Note: the PDK is modified. The flow below ran on IHP SG13G2 with a modified .lib file, in which the cells' delays, pin capacitances and power were randomly rescaled. The results are therefore not those of the original IHP SG13G2. The other PDK files (.lef, .gds, wire RC) are unchanged.

**config.mk**
```make
export PLATFORM = ihp-sg13g2
export DESIGN_NAME = io_reg_write_arbiter
export DESIGN_NICKNAME = d
export VERILOG_FILES = /design/src/rtl/io_reg_write_arbiter.sv
export SDC_FILE = /design/constraint.sdc
export NUM_CORES = 1
export LEC_CHECK = 0
export ABC_AREA = 1
export ABC_CLOCK_PERIOD_IN_PS = 1600
export BUFFER_PORTS_ARGS = -buffer_cell sg13g2_buf_2
export CAP_MARGIN = 20
export CORE_MARGIN = 20
export CORE_UTILIZATION = 50
export CTS_CLUSTER_SIZE = 8
export DETAILED_ROUTE_END_ITERATION = 16
export LIB_FILES = /design/modified/sg13g2_stdcell_typ_1p20V_25C.lib
export PLACE_DENSITY = 0.92
export SKIP_LAST_GASP = 1
export SYNTH_ARGS = -nofsm -noshare
export SYNTH_HDL_FRONTEND = slang
export SYNTH_SLANG_ARGS = --single-unit
```
**constraint.sdc**
```tcl
create_clock -name clk -period 1.6 [get_ports clk]
set_input_delay 0.16 -clock clk [delete_from_list [all_inputs] [get_ports clk]]
set_output_delay 0.16 -clock clk [all_outputs]
set_load 0.02 [all_outputs]
```
**src/rtl/io_reg_write_arbiter.sv**
```systemverilog
// Round-robin write arbiter for a shared bank of I/O registers.
// Grants one requester per cycle and drives its data and a one-hot register
// write enable. A requester is never granted in two consecutive cycles.
module io_reg_write_arbiter #(
   parameter int unsigned NREQ  = 3,
   parameter int unsigned WIDTH = 8,
   parameter int unsigned NREGS = 8,
   parameter int unsigned AW    = 3
) (
   input  logic                    clk,
   input  logic                    clr_n,
   input  logic [NREQ-1:0]         req,
   input  logic [NREQ*AW-1:0]      addr,
   input  logic [NREQ*WIDTH-1:0]   data,
   output logic [NREQ-1:0]         gnt,
   output logic [NREGS-1:0]        reg_en,
   output logic [WIDTH-1:0]        reg_d,
   output logic                    addr_err,
   output logic                    busy
);

   localparam int unsigned PW = (NREQ > 1) ? $clog2(NREQ) : 1;

   logic [NREQ-1:0]  gnt_q, gnt_d;
   logic [NREGS-1:0] en_q, en_d;
   logic [WIDTH-1:0] d_q, d_d;
   logic             err_q, err_d;
   logic [PW-1:0]    ptr_q, ptr_d;

   logic [NREQ-1:0]  elig;
   logic             found;
   logic [PW-1:0]    win;
   logic [AW-1:0]    win_addr;
   logic [WIDTH-1:0] win_data;

   // The previous cycle's grant is exactly the turnaround mask.
   assign elig = req & ~gnt_q;
   assign busy = |elig;

   // Pick the first eligible requester at or above the pointer, else wrap to the lowest.
   always_comb begin
      found    = 1'b0;
      win      = '0;
      win_addr = '0;
      win_data = '0;
      for (int unsigned i = 0; i < NREQ; i++) begin
         if (!found && elig[i] && (PW'(i) >= ptr_q)) begin
            found    = 1'b1;
            win      = PW'(i);
            win_addr = addr[i*AW +: AW];
            win_data = data[i*WIDTH +: WIDTH];
         end
      end
      for (int unsigned i = 0; i < NREQ; i++) begin
         if (!found && elig[i] && (PW'(i) < ptr_q)) begin
            found    = 1'b1;
            win      = PW'(i);
            win_addr = addr[i*AW +: AW];
            win_data = data[i*WIDTH +: WIDTH];
         end
      end
   end

   // Next-state: grant, decoded write enable, data capture and pointer advance.
   always_comb begin
      gnt_d = '0;
      en_d  = '0;
      err_d = 1'b0;
      d_d   = d_q;
      ptr_d = ptr_q;
      if (found) begin
         for (int unsigned i = 0; i < NREQ; i++) begin
            gnt_d[i] = (win == PW'(i));
         end
         // Out-of-range addresses match no enable bit and raise addr_err instead.
         for (int unsigned r = 0; r < NREGS; r++) begin
            en_d[r] = (win_addr == AW'(r));
         end
         err_d = (32'(win_addr) >= NREGS);
         d_d   = win_data;
         ptr_d = (win == PW'(NREQ - 1)) ? '0 : win + PW'(1);
      end
   end

   // State registers with asynchronous clear.
   always_ff @(posedge clk or negedge clr_n) begin
      if (!clr_n) begin
         gnt_q <= '0;
         en_q  <= '0;
         d_q   <= '0;
         err_q <= 1'b0;
         ptr_q <= '0;
      end else begin
         gnt_q <= gnt_d;
         en_q  <= en_d;
         d_q   <= d_d;
         err_q <= err_d;
         ptr_q <= ptr_d;
      end
   end

   assign gnt      = gnt_q;
   assign reg_en   = en_q;
   assign reg_d    = d_q;
   assign addr_err = err_q;

endmodule

```
**ihp-sg13g2_excerpts/config.mk**
```make
# Some lines of ihp-sg13g2/config.mk
# A value set with ?= is a default, which the design's own settings replace.
export DONT_USE_CELLS += \
sg13g2_lgcp_1 \
sg13g2_sighold \
sg13g2_slgcp_1 \
sg13g2_dfrbp_2
export CORE_MARGIN ?= 17.5
export PLACE_DENSITY ?= 0.65
export MIN_ROUTING_LAYER    ?= Metal2
export MAX_ROUTING_LAYER    ?= Metal5
```
**ihp-sg13g2_excerpts/tech.lef**
```lef
# Some lines of ihp-sg13g2/lef/sg13g2_tech.lef
LAYER Metal2
  TYPE ROUTING ;
  DIRECTION VERTICAL ;
  PITCH 0.48 ;
  WIDTH 0.20 ;
END Metal2
LAYER Metal3
  TYPE ROUTING ;
  DIRECTION HORIZONTAL ;
  PITCH 0.42 ;
  WIDTH 0.20 ;
END Metal3
LAYER Metal4
  TYPE ROUTING ;
  DIRECTION VERTICAL ;
  PITCH 0.48 ;
  WIDTH 0.20 ;
END Metal4
LAYER Metal5
  TYPE ROUTING ;
  DIRECTION HORIZONTAL ;
  PITCH 0.42 ;
  WIDTH 0.20 ;
END Metal5
# Some lines of ihp-sg13g2/lef/sg13g2_stdcell.lef
SITE CoreSite
  CLASS CORE ;
  SIZE 0.48 BY 3.78 ;
END CoreSite
```
**ihp-sg13g2_excerpts/setRC.tcl**
```tcl
# Some lines of ihp-sg13g2/setRC.tcl
# Resistance in kohm and capacitance in pF, per um of wire. Final timing uses extracted values instead.
set_layer_rc -layer Metal2 -resistance 2.53519E-03 -capacitance 1.69121E-04
set_layer_rc -layer Metal3 -resistance 1.54329E-03 -capacitance 1.82832E-04
set_layer_rc -layer Metal4 -resistance 6.31424E-04 -capacitance 1.66454E-04
set_layer_rc -layer Metal5 -resistance 6.84051E-04 -capacitance 8.57431E-05
set_wire_rc -signal -resistance 2.07259E-03 -capacitance 1.73072E-04
set_wire_rc -clock -resistance 2.48603E-03 -capacitance 1.44812E-04
```
**ihp-sg13g2_excerpts/modified/cells.lib**
```liberty
/* Modified .lib (not the original IHP SG13G2 values) */
/* Excerpt of the modified library that the flow read. It holds, for a selection of cell families,
   the type with the most instances after synthesis (run 1). It also covers part of the worst setup
   path after synthesis (run 1). Some of that path's arcs have their delay table, with only the
   index points near the path's slews and loads. Where several tables fit an arc's edges, the
   slowest sets its delay; tables that set no delay on this path are left out. The other tables are
   samples, cut to their first index points. Other cells, attributes and tables are omitted. */
/* /design/modified/sg13g2_stdcell_typ_1p20V_25C.lib (modified) */
library (sg13g2_stdcell_typ_1p20V_25C) {
  delay_model : table_lookup;
  capacitive_load_unit (1,pf);
  leakage_power_unit : "1pW";
  time_unit : "1ns";
  voltage_unit : "1V";
  nom_voltage : 1.2;
  power_lut_template (POWER_7x7ds1) {
    variable_1 : input_transition_time;
    variable_2 : total_output_net_capacitance;
  }
  lu_table_template (TIMING_DELAY_7x7ds1) {
    variable_1 : input_net_transition;
    variable_2 : total_output_net_capacitance;
  }
  power_lut_template (passive_POWER_7x1ds1) {
    variable_1 : input_transition_time;
  }
  cell (sg13g2_a21o_1) {
    area : 12.7008;
    pin (X) {
      direction : "output";
      function : "((A1*A2)+B1)";
      timing () {
        related_pin : "A1";
        timing_sense : positive_unate;
        timing_type : combinational;
        when : "!B1";
        cell_rise (TIMING_DELAY_7x7ds1) {
          index_1 ("0.0186, 0.0966, 0.174");
          index_2 ("0.001, 0.0234");
          values ( \
            "0.064615, 0.121168", \
            "0.0933144, 0.149967", \
            "0.113654, 0.171205" \
          );
        }
      }
    }
    pin (A1) {
      direction : "input";
      capacitance : 0.00239147;
    }
    pin (A2) {
      direction : "input";
      capacitance : 0.00247046;
    }
    pin (B1) {
      direction : "input";
      capacitance : 0.00231583;
    }
  }
  cell (sg13g2_a21oi_2) {
    area : 14.5152;
    cell_leakage_power : 196.894;
    pin (Y) {
      direction : "output";
      function : "!((A1*A2)+B1)";
    }
    pin (A1) {
      direction : "input";
      capacitance : 0.00511548;
    }
    pin (A2) {
      direction : "input";
      capacitance : 0.00535065;
    }
    pin (B1) {
      direction : "input";
      capacitance : 0.0049633;
    }
  }
  cell (sg13g2_buf_2) {
    area : 9.072;
    cell_leakage_power : 143.421;
    pin (X) {
      direction : "output";
      function : "A";
      timing () {
        related_pin : "A";
        timing_sense : positive_unate;
        timing_type : combinational;
        cell_rise (TIMING_DELAY_7x7ds1) {
          index_1 ("0.0186, 0.0966");
          index_2 ("0.001, 0.0468, 0.078");
          values ( \
            "0.0398085, 0.0896034, 0.120677", \
            "0.066391, 0.116953, 0.147992" \
          );
        }
      }
    }
    pin (A) {
      direction : "input";
      capacitance : 0.00193825;
    }
  }
  cell (sg13g2_dfrbpq_1) {
    area : 48.9888;
    cell_leakage_power : 398.202;
    pin (Q) {
      direction : "output";
      function : "IQ";
      timing () {
        related_pin : "CLK";
        timing_sense : non_unate;
        timing_type : rising_edge;
        cell_rise (TIMING_DELAY_7x7ds1) {
          index_1 ("0.0186, 0.0966");
          index_2 ("0.0234, 0.039");
          values ( \
            "0.170598, 0.203951", \
            "0.199971, 0.233413" \
          );
        }
      }
    }
    pin (CLK) {
      direction : "input";
      capacitance : 0.00249271;
      internal_power () {
        rise_power (passive_POWER_7x1ds1) {
          index_1 ("0.0186, 0.0966");
          values ( \
            "0.00927931, 0.00895482" \
          );
        }
      }
    }
    pin (D) {
      direction : "input";
      capacitance : 0.00127766;
    }
    pin (RESET_B) {
      direction : "input";
      capacitance : 0.00457799;
    }
    ff (IQ,IQN) {
      clear : "RESET_B'";
      clocked_on : "CLK";
      next_state : "D";
    }
  }
  cell (sg13g2_inv_2) {
    area : 7.2576;
    cell_leakage_power : 66.7567;
    pin (Y) {
      direction : "output";
      function : "!(A)";
      timing () {
        related_pin : "A";
        timing_sense : negative_unate;
        timing_type : combinational;
        cell_fall (TIMING_DELAY_7x7ds1) {
          index_1 ("0.0186, 0.0966, 0.174");
          index_2 ("0.001, 0.0468");
          values ( \
            "0.0176489, 0.0731002", \
            "0.0349025, 0.119594", \
            "0.0438214, 0.154214" \
          );
        }
      }
      internal_power () {
        related_pin : "A";
        rise_power (POWER_7x7ds1) {
          index_1 ("0.0186, 0.0966");
          index_2 ("0.001, 0.0468, 0.078");
          values ( \
            "0.0024959, 0.0034608, 0.00344635", \
            "0.00262216, 0.00298454, 0.00313053" \
          );
        }
      }
    }
    pin (A) {
      direction : "input";
      capacitance : 0.00397242;
    }
  }
  cell (sg13g2_nand2_1) {
    area : 7.2576;
    cell_leakage_power : 56.8719;
    pin (Y) {
      direction : "output";
      function : "!(A*B)";
      internal_power () {
        related_pin : "B";
        rise_power (POWER_7x7ds1) {
          index_1 ("0.0186, 0.0966, 0.174");
          index_2 ("0.001, 0.0234");
          values ( \
            "0.00122762, 0.00132047", \
            "0.00113161, 0.0012348", \
            "0.00120483, 0.00119599" \
          );
        }
      }
    }
    pin (A) {
      direction : "input";
      capacitance : 0.0031168;
    }
    pin (B) {
      direction : "input";
      capacitance : 0.00321637;
    }
  }
  cell (sg13g2_nand2_2) {
    area : 10.8864;
    pin (Y) {
      direction : "output";
      function : "!(A*B)";
      timing () {
        related_pin : "A";
        timing_sense : negative_unate;
        timing_type : combinational;
        cell_fall (TIMING_DELAY_7x7ds1) {
          index_1 ("0.0186, 0.0966");
          index_2 ("0.001, 0.0468");
          values ( \
            "0.0161002, 0.0745225", \
            "0.0282252, 0.0985333" \
          );
        }
      }
    }
    pin (A) {
      direction : "input";
      capacitance : 0.00603895;
    }
    pin (B) {
      direction : "input";
      capacitance : 0.00617018;
    }
  }
  cell (sg13g2_nor2_1) {
    area : 7.2576;
    cell_leakage_power : 43.9495;
    pin (Y) {
      direction : "output";
      function : "!(A+B)";
      timing () {
        related_pin : "A";
        timing_sense : negative_unate;
        timing_type : combinational;
        cell_rise (TIMING_DELAY_7x7ds1) {
          index_1 ("0.0186, 0.0966");
          index_2 ("0.001, 0.0234, 0.039");
          values ( \
            "0.039431, 0.162542, 0.246934", \
            "0.061674, 0.191798, 0.276474" \
          );
        }
      }
    }
    pin (A) {
      direction : "input";
      capacitance : 0.00331434;
    }
    pin (B) {
      direction : "input";
      capacitance : 0.00318178;
    }
  }
  cell (sg13g2_o21ai_1) {
    area : 9.072;
    cell_leakage_power : 58.2544;
    pin (Y) {
      direction : "output";
      function : "!((A1+A2)*B1)";
      timing () {
        related_pin : "A1";
        timing_sense : negative_unate;
        timing_type : combinational;
        cell_rise (TIMING_DELAY_7x7ds1) {
          index_1 ("0.0186, 0.0966");
          index_2 ("0.001, 0.0234");
          values ( \
            "0.05481, 0.183374", \
            "0.0781856, 0.209946" \
          );
        }
      }
    }
    pin (A1) {
      direction : "input";
      capacitance : 0.00246123;
    }
    pin (A2) {
      direction : "input";
      capacitance : 0.00243864;
    }
    pin (B1) {
      direction : "input";
      capacitance : 0.00234303;
    }
  }
  cell (sg13g2_tielo) {
    area : 7.2576;
    cell_leakage_power : 30.081;
    pin (L_LO) {
      direction : "output";
      function : "0";
    }
  }
}
```
(results with the modified .lib)
* Cells and area after synthesis (run 1), for the excerpt's cell types *
cells by type
  cell type        count  area (um^2)
  nand2_1          47     341.1
  dfrbpq_1         21     1028.8
  inv_2            13     94.3
  nand2_2          7      76.2
  nor2_1           2      14.5
  a21oi_2          1      14.5
  a21o_1           1      12.7
  buf_2            1      9.1
  o21ai_1          1      9.1
  tielo            1      7.3
  other types (8)  40     373.8
  total            135    1981.3

* Worst setup path after synthesis (run 1), arc by arc *
Ideal clock, no wire load.

launch
  kind = reg-to-reg
  clock arrival at the launching flip-flop = 0.0000 ns

arcs
  cell type  timing arc  transitions  input slew (ns)  fanout  load (pF)  arc delay (ns)
  dfrbpq_1   CLK->Q      rise->rise   0.0000           2       0.0280     0.1734
  inv_4      A->Y        rise->fall   0.0936           1       0.0059     0.0366
  nand2_2    A->Y        fall->rise   0.0239           3       0.0108     0.0210
  inv_2      A->Y        rise->fall   0.0189           2       0.0090     0.0274
  nand2_2    A->Y        fall->rise   0.0204           5       0.0190     0.0273
  nand3_1    A->Y        rise->fall   0.0311           1       0.0039     0.0382
  inv_2      A->Y        fall->rise   0.0342           2       0.0063     0.0299
  nand3_1    A->Y        rise->fall   0.0238           3       0.0102     0.0591
  inv_1      A->Y        fall->rise   0.0622           1       0.0061     0.0501
  nand2_2    A->Y        rise->fall   0.0421           4       0.0408     0.0737
  inv_8      A->Y        fall->rise   0.0759           9       0.0277     0.0400
  a21o_1     A1->X       rise->rise   0.0322           1       0.0013     0.0703

at the end point
  data arrival time = 0.6471 ns
  data required time = 1.5116 ns
  slack = 0.8644 ns

(results with the modified .lib)
==> impl_results.md, run 1 <==
* Status: completed
* Setup TNS at 0 ps
* Worst Reg2Reg Path Length in Cells at 13
* Flops & latches, synth at 21
* Seq pwr share at 48.1%
* Total leakage power at roughly 46 nW
* Drt total wl at 4840 um
* Worst slew pin tran at 153 ps
* Io pins at between 50 and 60
* Max Slew Vio Count at 0
* Crit path kind: flip-flop to primary output
* Post-CTS sizing at 0
* CTS Root Cell: buf_2
* CORE AREA at between 3000 and 4000 um2
* Worst r2r src: gnt[0]$_DFF_PN0_
* Hold path start: data[23]
* Vias at around 1100
* Ant. Diodes at 0
* Hold Crit Endpoint: reg_d[7]$_DFFE_PN0P_
* Unrepaired setup endpoints after global routing: false
* Drt wl/cell at roughly 24 um
* Commonest non-fill, non-tap cell in the layout: buf_2
* Endpoints failing setup at 0
* Worst min path class: primary input to flip-flop
* Post-CTS Hold Fix Bufs at 0
* Fmax at 1100 MHz
* # H-tree levels at 2
* Most frequent cells in the layout: 62 x buf_2, 47 x nand2_1, 21 x dfrbpq_1
* Nets at about 240
* Hold Crit Depth at 3
* DRC at 0
* Clk buf depth at 2
* Tap cells at 0
* Pins over their fanout limit at 0
* Slew headroom at 93.9%
* Total die area at 10600 um2
* Comb power frac at around two fifths
* Cells after synthesis at 135
* P_sw at 665 uW
* Ys Warns at 1
* Post-synthesis sequential area ratio at 51.9%
* Initial antenna violation count at 0
* Crit start category: flip-flop
* Synth area leaders: dfrbpq_1 52%, nand2_1 17%, nand3_1 7.8%
* Cell Rows at 15
* Synthesized cell area at around 2000 um2
* Syn nets at ~170
* Proportion of layout cells with a drive suffix above 1 at roughly 44%
* CTS tree: done
* Crit path time final at 913 ps
* Largest net degree at the start of global routing at 9
* Pwr dens at between 700 and 800 nW/um2
* Max-cap violations at 0
* Area after DPL at 2530 um2
* Crit path DAT at roughly 750 ps
* Post-DRT Antenna Nets at 0
* Tcrit/Tclk final at a little under three fifths
* Max IR drop VDD at 4.97 mV
* R2R Setup Slk at between 700 and 800 ps
* Die Ht at just over 100 um
* Layout area overhead at 32.3%
* RePlAce Congestion at approximately 0.6
* WP data required at approximately 1400 ps
* Clock Sinks at 21
* Number of CTS-inserted buffers at 5
* Initial Util at between 50% and 60%
* Crit end category: primary output
* Final instance area at between 2000 and 3000 um2
* CP Max Fanout at 5
* Chip Width at 103 um
* First-pass GRT wire length at ~7700 um
* CTS clk-pin slew, worst paths at 50 ps
* Port-buffer cells at 57
* Pre-antenna DRT Iters at 4
* Reg-to-Reg End: reg_d[3]$_DFFE_PN0P_
* Clk Latency, worst-skew pair at ~130 ps
* Vias/cell at 5.47
* Internal at about 1.2 mW
* DP Wirelength at between 4000 and 5000 um
* Drt initial violations at a little under 50
* Unique masters post-synth at 18
* Fin Clk Skew at between 4 and 5 ps
* Hold Vio Cnt, Final at 0
* Switch share at between 30% and 40%
* GRT Total Usage at between 6 and 7%
* Yosys top cell area share at 51.9%
* GR Overflow Total at 0
* Avg Cell Area, Syn at 14.7 um2
* Vias in the first global route at between 1000 and 1500
* Setup Buffers After CTS at 0
* Post-synth top area cell: dfrbpq_1
* Clock power share at 12.2%
==> flip-flops by register name, summed over array words and instances (netlist names) <==
name and flops:
gnt 3, reg_en 8, ptr_q 2, reg_d 8
==> stage by stage <==
stage	std cells	worst slack, ps	util (%)	total power, mW	hold WS (ps)
2_1_floorplan	135	864	-	1.36	234
3_3_place_gp	197	788	71.6	1.61	221
3_5_place_dp	197	742	71.6	1.65	226
4_1_cts	205	685	74.1	1.88	148
5_1_grt	205	576	74.1	2.00	139
6_report	205	687	74.1	1.87	153
==> cell families after synthesis <==
kind of cell,synth area share (%)
other,0.366
AOI/OAI and AO/OA,1.83
DFF,51.9
buffers and inverters,9.52
and+or+nand+nor,36.4
==> per-layer routing <==
layer	wire length, um	global-route usage, %
Metal2	2440	17.3
Metal3	2210	10.7
Metal4	188	0.0909
Metal5	0	0
==> cell usage after synthesis (all sizes together) <==
| master | count |
|---|---|
| a21o | 1 |
| a21oi | 1 |
| tielo | 1 |
| nor2 | 3 |
| buf | 2 |
| nand2 | 54 |
| inv | 23 |
| dfrbpq | 21 |
| nand3 | 17 |
| o21ai | 1 |
| nand2b | 1 |
| nand4 | 10 |
==> layout make-up <==
type | count | area (um2)
sequential | 21 | 1030
tie | 1 | 7.26
fill | 169 | 916
timing repair buffer | 64 | 568
multi-input combinational | 88 | 757
inverter | 23 | 172
clock buffer | 8 | 88.9
==> worst max-delay path, stage by stage (launching register included) <==
cell	delay [ps]
dfrbpq_1	150
inv_4	30
nand2_2	20
inv_2	30
nand2_2	30
nand3_1	50
inv_2	40
nand3_1	70
inv_1	60
nand2_2	50
buf_2	80
==> worst max path at each step <==
stage / startpoint / slack [ps] / endpoint
6_report: gnt[0]$_DFF_PN0_ / 690 / busy
5_1_grt: gnt[0]$_DFF_PN0_ / 580 / busy
4_1_cts: gnt[0]$_DFF_PN0_ / 680 / busy
3_5_place_dp: req[0] / 740 / reg_d[3]$_DFFE_PN0P_
3_3_place_gp: req[0] / 790 / reg_d[3]$_DFFE_PN0P_
2_1_floorplan: gnt[0]$_DFF_PN0_ / 860 / ptr_q[0]$_DFFE_PN0P_
==> power groups by stage <==
| stage | clock (mW) | combinational (mW) | sequential [mW] |
|---|---|---|---|
| 2_1_floorplan | 0 | 0.344 | 1.01 |
| 3_3_place_gp | 0 | 0.706 | 0.901 |
| 3_5_place_dp | 0 | 0.735 | 0.910 |
| 4_1_cts | 0.234 | 0.742 | 0.903 |
| 5_1_grt | 0.253 | 0.827 | 0.919 |
| 6_report | 0.229 | 0.742 | 0.901 |
(Power assumes the default switching activity.)
==> inputs of run 2 (changes only) <==
--- a/config.mk
+++ b/config.mk
@@ -6,15 +6,15 @@
 export NUM_CORES = 1
 export LEC_CHECK = 0
 export ABC_AREA = 1
-export ABC_CLOCK_PERIOD_IN_PS = 1600
+export ABC_CLOCK_PERIOD_IN_PS = 800
 export BUFFER_PORTS_ARGS = -buffer_cell sg13g2_buf_2
 export CAP_MARGIN = 20
 export CORE_MARGIN = 20
-export CORE_UTILIZATION = 50
+export CORE_UTILIZATION = 42
 export CTS_CLUSTER_SIZE = 8
 export DETAILED_ROUTE_END_ITERATION = 16
 export LIB_FILES = /design/modified/sg13g2_stdcell_typ_1p20V_25C.lib
-export PLACE_DENSITY = 0.92
+export PLACE_DENSITY = 0.83
 export SKIP_LAST_GASP = 1
 export SYNTH_ARGS = -nofsm -noshare
 export SYNTH_HDL_FRONTEND = slang
==> constraint.sdc (replaced) <==
create_clock -name clk -period 0.8 [get_ports clk]
set_input_delay 0.08 -clock clk [delete_from_list [all_inputs] [get_ports clk]]
set_output_delay 0.08 -clock clk [all_outputs]
set_load 0.02 [all_outputs]
(results with the modified .lib)
==> run 2 against run 1 <==
- worst setup slack lost 650 ps
- sequential share of layout area is 1.1 points lower
- die area is 11% higher
- cell count up 2.9%
- flip-flop and latch count did not move
- utilization shrank 12 points
- register-to-register slack worse by 730 ps
- power rose by 100%
==> impl_results.md, run 2 (synthesis results as in run 1) <==
* CORE AREA at 4380 um2 (+24%)
* Post-DRT Antenna Nets at 0 (unchanged)
* Crit-path slowest cell: dfrbpq_2
* Worst min path class: primary input to flip-flop
* Worst r2r src: gnt[0]$_DFF_PN0_
* Detail Route Metal4 WL at 41 um (-78%)
* WP data required at 720 ps (-720 ps)
* RePlAce Congestion at 0.581 (-4.1%)
* Vias at 1055 (-5.9%)
* Hold path start: data[18]
* Ant. Diodes at 0 (unchanged)
* Worst Reg2Reg Path Length in Cells at 13 (unchanged)
* CTS tree: done
* Switch share at 34.4% (-1.1 points)
* Layout area overhead at 36.4%
* GR Overflow Total at 0 (unchanged)
* Pins over their fanout limit at 0 (unchanged)
* Pwr dens at 1400 nW/um2 (+96%)
* Comb power frac at 40.8% (+1.2 points)
* Clk buf depth at 2 (unchanged)
* CTS Root Cell: buf_2
* Crit path time final at about 760 ps
* Io pins at 59 (unchanged)
* Internal at 2.49 mW (+110%)
* Endpoints failing setup at 0 (unchanged)
* Max-cap violations at 0 (unchanged)
* Hold Crit Depth at 3 (unchanged)
* Tap cells at 0 (unchanged)
* Clk Latency, worst-skew pair at 120 ps (about the same)
* Total die area at 11800 um2 (+11%)
* Fmax at roughly 1300 MHz
* Power Total at 3.79 mW (+100%)
* Chip Width at 109 um (+5.6%)
* # H-tree levels at 2 (unchanged)
* First-pass GRT wire length at 6990 um (-9.8%)
* CTS clk-pin slew, worst paths at 40 ps (about the same)
* CP Max Fanout at 5 (unchanged)
* Vias/cell at 5.00 (-8.6%)
* Seq pwr share at 47.5% (-0.6 points)
* Metal3 WL at 1820 um (-18%)
* Max Slew Vio Count at 0 (unchanged)
* Worst slew pin tran at 110 ps (-43.0 ps)
* Unrepaired setup endpoints after global routing: true
* Reg-to-Reg End: reg_en[6]$_DFF_PN0_
* DP Wirelength at 3830 um (-6.4%)
* Pre-antenna DRT Iters at 4 (unchanged)
* R2R Setup Slk at 40 ps (-730 ps)
* Cells along the critical path: inv_4, nand2_2, inv_2, nand2_2, nand3_1, inv_2, nand3_1, inv_2, nand2_2, buf_4
* WL Metal2 at 2730 um (+12%)
* # fillers at 251 (+49%)
* Max IR drop VDD at 29.4 mV (+490%)
* Largest net degree at the start of global routing at 9 (unchanged)
* Drt initial violations at 51 (+4.1%)
* P_sw at 1.31 mW (+96%)
* Crit start category: flip-flop
* Crit path DAT at 680 ps (-70 ps)
* GRT Total Usage at 5.48% (-1.3 points)
* Sequential standard cell area at 1030 um2 (+0.18%)
* Most frequent cells in the layout: 63 x buf_2, 46 x nand2_1, 20 x dfrbpq_1
* Drt wl/cell at 21.8 um (-7.7%)
* Slew headroom at 95.6% (+1.7 points)
* Total leakage power at 70.0 nW (+51%)
* CP max stage delay at 150 ps (about the same)
* Post-CTS Hold Fix Bufs at 0 (unchanged)
* Clock power share at 11.6% (-0.6 points)
* Drt total wl at 4600 um (-5.0%)
* Cell Rows at 17 (+2)
* Crit path kind: flip-flop to primary output
* Die Ht at 109 um (+5.6%)
* Multi-input gate area at 760 um2 (+0.48%)
* Crit end category: primary output
* Hold Crit Endpoint: reg_d[2]$_DFFE_PN0P_
* Vias in the first global route at 1052 (-9.2%)
* Tcrit/Tclk final at between 90% and 100%
* Commonest non-fill, non-tap cell in the layout: buf_2
* Number of CTS-inserted buffers at 5 (unchanged)
* Hold Vio Cnt, Final at 0 (unchanged)
* Initial antenna violation count at 0 (unchanged)
* Nets at 248 (+2.5%)
* Area after DPL at 2540 um2 (+0.14%)
* DRC at 0 (unchanged)
* Port-buffer cells at 57 (unchanged)
* Fin Clk Skew at 1.66 ps (-3.16 ps)
* Initial Util at 45.2% (-11 points)
* Final instance area at 2700 um2 (+3.0%)
* Status: completed
* Clock Sinks at 21 (unchanged)
* Proportion of layout cells with a drive suffix above 1 at 46.0% (+1.6 points)
## run 2: power by group through the flow
| stage | clock network (mW) | registers (mW) | logic, mW |
|---|---|---|---|
| 2_1_floorplan | 0 | 2.02 | 0.688 |
| 5_1_grt | 0.498 | 1.83 | 1.72 |
| 4_1_cts | 0.455 | 1.80 | 1.47 |
| 3_3_place_gp | 0 | 1.81 | 1.43 |
| 3_5_place_dp | 0 | 1.82 | 1.46 |
| 6_report | 0.441 | 1.80 | 1.55 |
## run 2: per-layer routing
layer	track usage (%)	vias to the layer above	share of wire, %
Metal2	14.7	450	59
Metal4	0	0	0.89
Metal3	8.09	14	40
Metal5	0	-	0
Metal1	-	591	-
## run 2: worst max-delay path by stage
stage                                 from                    to  slack (ps)  depth (start not counted)
after floorplan           gnt[0]$_DFF_PN0_  ptr_q[0]$_DFFE_PN0P_          60                         11
after global placement    gnt[0]$_DFF_PN0_  reg_d[7]$_DFFE_PN0P_          40                         13
after detailed placement  gnt[0]$_DFF_PN0_  reg_d[0]$_DFFE_PN0P_          30                         13
after CTS                 gnt[0]$_DFF_PN0_                  busy          20                         10
after global routing      gnt[0]$_DFF_PN0_   reg_en[2]$_DFF_PN0_         -20                         14
final                     gnt[0]$_DFF_PN0_                  busy          40                         10
## run 2: through the flow
| stage | hold slack (ps) | setup WS (ps) | TNS (ps) | instances | util, % |
|---|---|---|---|---|---|
| after global routing | 66.8 | -23.2 | -177 | 211 | 61.7 |
| after detailed placement | 207 | 25.9 | 0 | 197 | 57.9 |
| final | 79.1 | 38.3 | 0 | 211 | 61.7 |
| after global placement | 205 | 43.9 | 0 | 197 | 57.9 |
| after floorplan | 155 | 64.4 | 0 | 135 | - |
| after CTS | 73.7 | 19.0 | 0 | 206 | 60.1 |
## run 2: critical path, delay by kind of cell (launching register included)
family                 cells  cell delay (ps)
buffers and inverters      5              200
DFF                        1              150
and+or+nand+nor            5              210
## run 2: what timing repair did
action / 4_1_cts / 5_1_grt
setup buffers: 1 / 5
resized for setup: 0 / 8
endpoints found under the setup margin: 1 / 15
pin swaps: 0 / 3
endpoints found under the hold margin: 0 / 0
## run 2: area by class of cell
type,instances,area share [%]
inverters,23,6.58
tie cells,1,0.269
multi-input cells,88,28.1
clock buffers,8,3.29
repair buffers,70,23.6
flip-flops and latches,21,38.1
==> inputs of run 3 (changes only) <==
==> constraint.sdc (replaced) <==
create_clock -name clk -period 0.8 [get_ports clk]
set_input_delay 0.08 -clock clk [delete_from_list [all_inputs] [get_ports clk]]
set_output_delay 0.08 -clock clk [all_outputs]
set_load 0.1 [all_outputs]
(results with the modified .lib)
==> run 3 against run 2 <==
- the flow now finishes with violations (negative setup slack)
- clock skew grew 1.2 ps
- utilization rose by 2.0 points
- clock power is 1% higher
- largest cell class unchanged
- largest power group is now combinational cells
==> impl_results.md, run 3 (synthesis results as in run 1) <==
* Crit-path slowest cell: dfrbpq_2
* Hold Vio Cnt, Final at 0 (unchanged)
* Cell Rows at 17 (unchanged)
* Cells along the critical path: inv_4, nand2_2, inv_4, nand2_2, nand3_1, inv_2, nand3_1, buf_2, nand2_2, nand3_1, nand2_2, buf_2, nor2_2
* Post-DRT Antenna Nets at 0 (unchanged)
* CTS Root Cell: buf_2
* Largest net degree at the start of global routing at 9 (unchanged)
* Commonest non-fill, non-tap cell in the layout: buf_2
* Final instance area at 2790 um2 (+3.2%)
* Proportion of layout cells with a drive suffix above 1 at 50.9% (+5.0 points)
* Clock Sinks at 21 (unchanged)
* Drt wl/cell at 24.2 um (+11%)
* Most frequent cells in the layout: 66 x buf_2, 43 x nand2_1, 17 x nand3_1
* Initial antenna violation count at 0 (unchanged)
* Number of CTS-inserted buffers at 5 (unchanged)
* Crit start category: flip-flop
* Setup WS post-layout at -1.29 ps (-39.5 ps)
* Chip Width at 109 um (unchanged)
* CP delay by family, top: simple AND/OR/NAND/NOR gates
* Post-CTS Hold Fix Bufs at 0 (unchanged)
* Total leakage power at 70.5 nW (+0.67%)
* RePlAce Congestion at 0.576 (-0.88%)
* Max-cap violations at 0 (unchanged)
* Pre-antenna DRT Iters at 4 (unchanged)
* Crit path DAT at 840 ps (+160 ps)
* # H-tree levels at 2 (unchanged)
* CP max stage delay at 150 ps (about the same)
* DRC at 0 (unchanged)
* Port-buffer cells at 57 (unchanged)
* Pins over their fanout limit at 0 (unchanged)
* Slew headroom at 93.7% (-1.9 points)
* Power Total at 5.06 mW (+34%)
* Clk buf depth at 2 (unchanged)
* CTS clk-pin slew, worst paths at 40 ps (about the same)
* GR Overflow Total at 0 (unchanged)
* Crit path kind: flip-flop to flip-flop
* Drt total wl at 5170 um (+13%)
* Die Ht at 109 um (unchanged)
* Tap cells at 0 (unchanged)
* Status: finished, violations left
* Area after DPL at 2550 um2 (+0.36%)
* Fin Clk Skew at 2.82 ps (+1.16 ps)
* Max IR drop VDD at 14.3 mV (-51%)
* CORE AREA at 4380 um2 (unchanged)
* Max Slew Vio Count at 0 (unchanged)
* Io pins at 59 (unchanged)
* Clk Latency, worst-skew pair at 120 ps (about the same)
* First-pass GRT wire length at 7850 um (+12%)
* Crit path top cell by count: nand2_2
* WP data required at 840 ps (+120 ps)
* Crit path time final at 801 ps (+39.5 ps)
* DP Wirelength at 4210 um (+9.9%)
* Initial Util at 45.2% (unchanged)
* Vias at 1164 (+10%)
* Worst min path class: primary input to flip-flop
* Worst slew pin tran at 158 ps (+48.3 ps)
* Fmax at 1250 MHz (-4.9%)
* Vias in the first global route at 1170 (+11%)
* Pwr dens at 1820 nW/um2 (+29%)
* Layout area overhead at 40.8%
* Setup TNS at -1.29 ps (-1.29 ps)
* Tcrit/Tclk final at 100% (+4.9 points)
* Nets at 251 (+1.2%)
* Total die area at 11800 um2 (unchanged)
* Vias/cell at 5.44 (+8.8%)
* Unrepaired setup endpoints after global routing: true
* Drt initial violations at 76 (+49%)
* CP Max Fanout at 6 (+1)
* Endpoints failing setup at 1 (+1)
* Crit end category: flip-flop
* GRT Total Usage at 6.07% (+0.59 points)
* CP bufs+invs at 5 (unchanged)
* Ant. Diodes at 0 (unchanged)
* CTS tree: done
* Failing checks: negative setup slack
* Final core occ at 63.7% (+2.0 points)
run 3: changes by cell type in the layout (fill, tap and decap cells not counted), sizes merged:
cell / before / now
buf: 78 / 81
run 3: layer usage:
metal	GRT usage, %	routed length, um
Metal3	9.53	2200
Metal2	15.5	2610
Metal4	0	362
Metal5	0	0
run 3: layout make-up:
| cell class | instances | area (um2) |
|---|---|---|
| clock buffer | 8 | 88.9 |
| inverter | 23 | 181 |
| sequential | 21 | 1040 |
| tie | 1 | 7.26 |
| multi-input combinational | 88 | 778 |
| fill | 237 | 1590 |
| timing repair buffer | 73 | 695 |
run 3: stage by stage:
step / hold slack, ps / setup slack (ps) / instances
6_report: 77.4 / -1.29 / 214
5_1_grt: 63.7 / -48.7 / 214
4_1_cts: 67.7 / 3.61 / 206
3_5_place_dp: 205 / 30.3 / 197
3_3_place_gp: 205 / 74.1 / 197
2_1_floorplan: 155 / -134 / 135
run 3: final timing paths:
check                           cells past startpoint            startpoint  slack [ps]                    to
min in group asynchronous                           1                 clr_n         110      gnt[1]$_DFF_PN0_
worst max register to register                     13      gnt[0]$_DFF_PN0_          -1   reg_en[3]$_DFF_PN0_
worst min register to register                      2  reg_d[1]$_DFFE_PN0P_         230  reg_d[1]$_DFFE_PN0P_
max in group asynchronous                           2                 clr_n         520   reg_en[5]$_DFF_PN0_
worst min-delay path                                3              data[17]          80  reg_d[1]$_DFFE_PN0P_
worst max-delay path                               13      gnt[0]$_DFF_PN0_          -1   reg_en[3]$_DFF_PN0_
run 3: power breakdown:
group / switching (mW) / internal (mW) / total (mW)
clock network: 0.198 / 0.249 / 0.446
logic: 2.17 / 0.616 / 2.79
registers: 0.121 / 1.71 / 1.83
run 3: what timing repair did:
| item | CTS | global route |
|---|---|---|
| resized for setup | 2 | 13 |
| cloned | 0 | 0 |
| endpoints found under the setup margin | 1 | 15 |
| setup buffers | 1 | 8 |
| pin swaps | 0 | 8 |
run 3: worst register-to-register path, stage delays in order (launching register included):
cell and delay (ps):
dfrbpq_2 150, inv_4 20, nand2_2 20, inv_4 20, nand2_2 20, nand3_1 60, inv_2 40, nand3_1 60
buf_2 70, nand2_2 30, nand3_1 80, nand2_2 50, buf_2 60, nor2_2 30
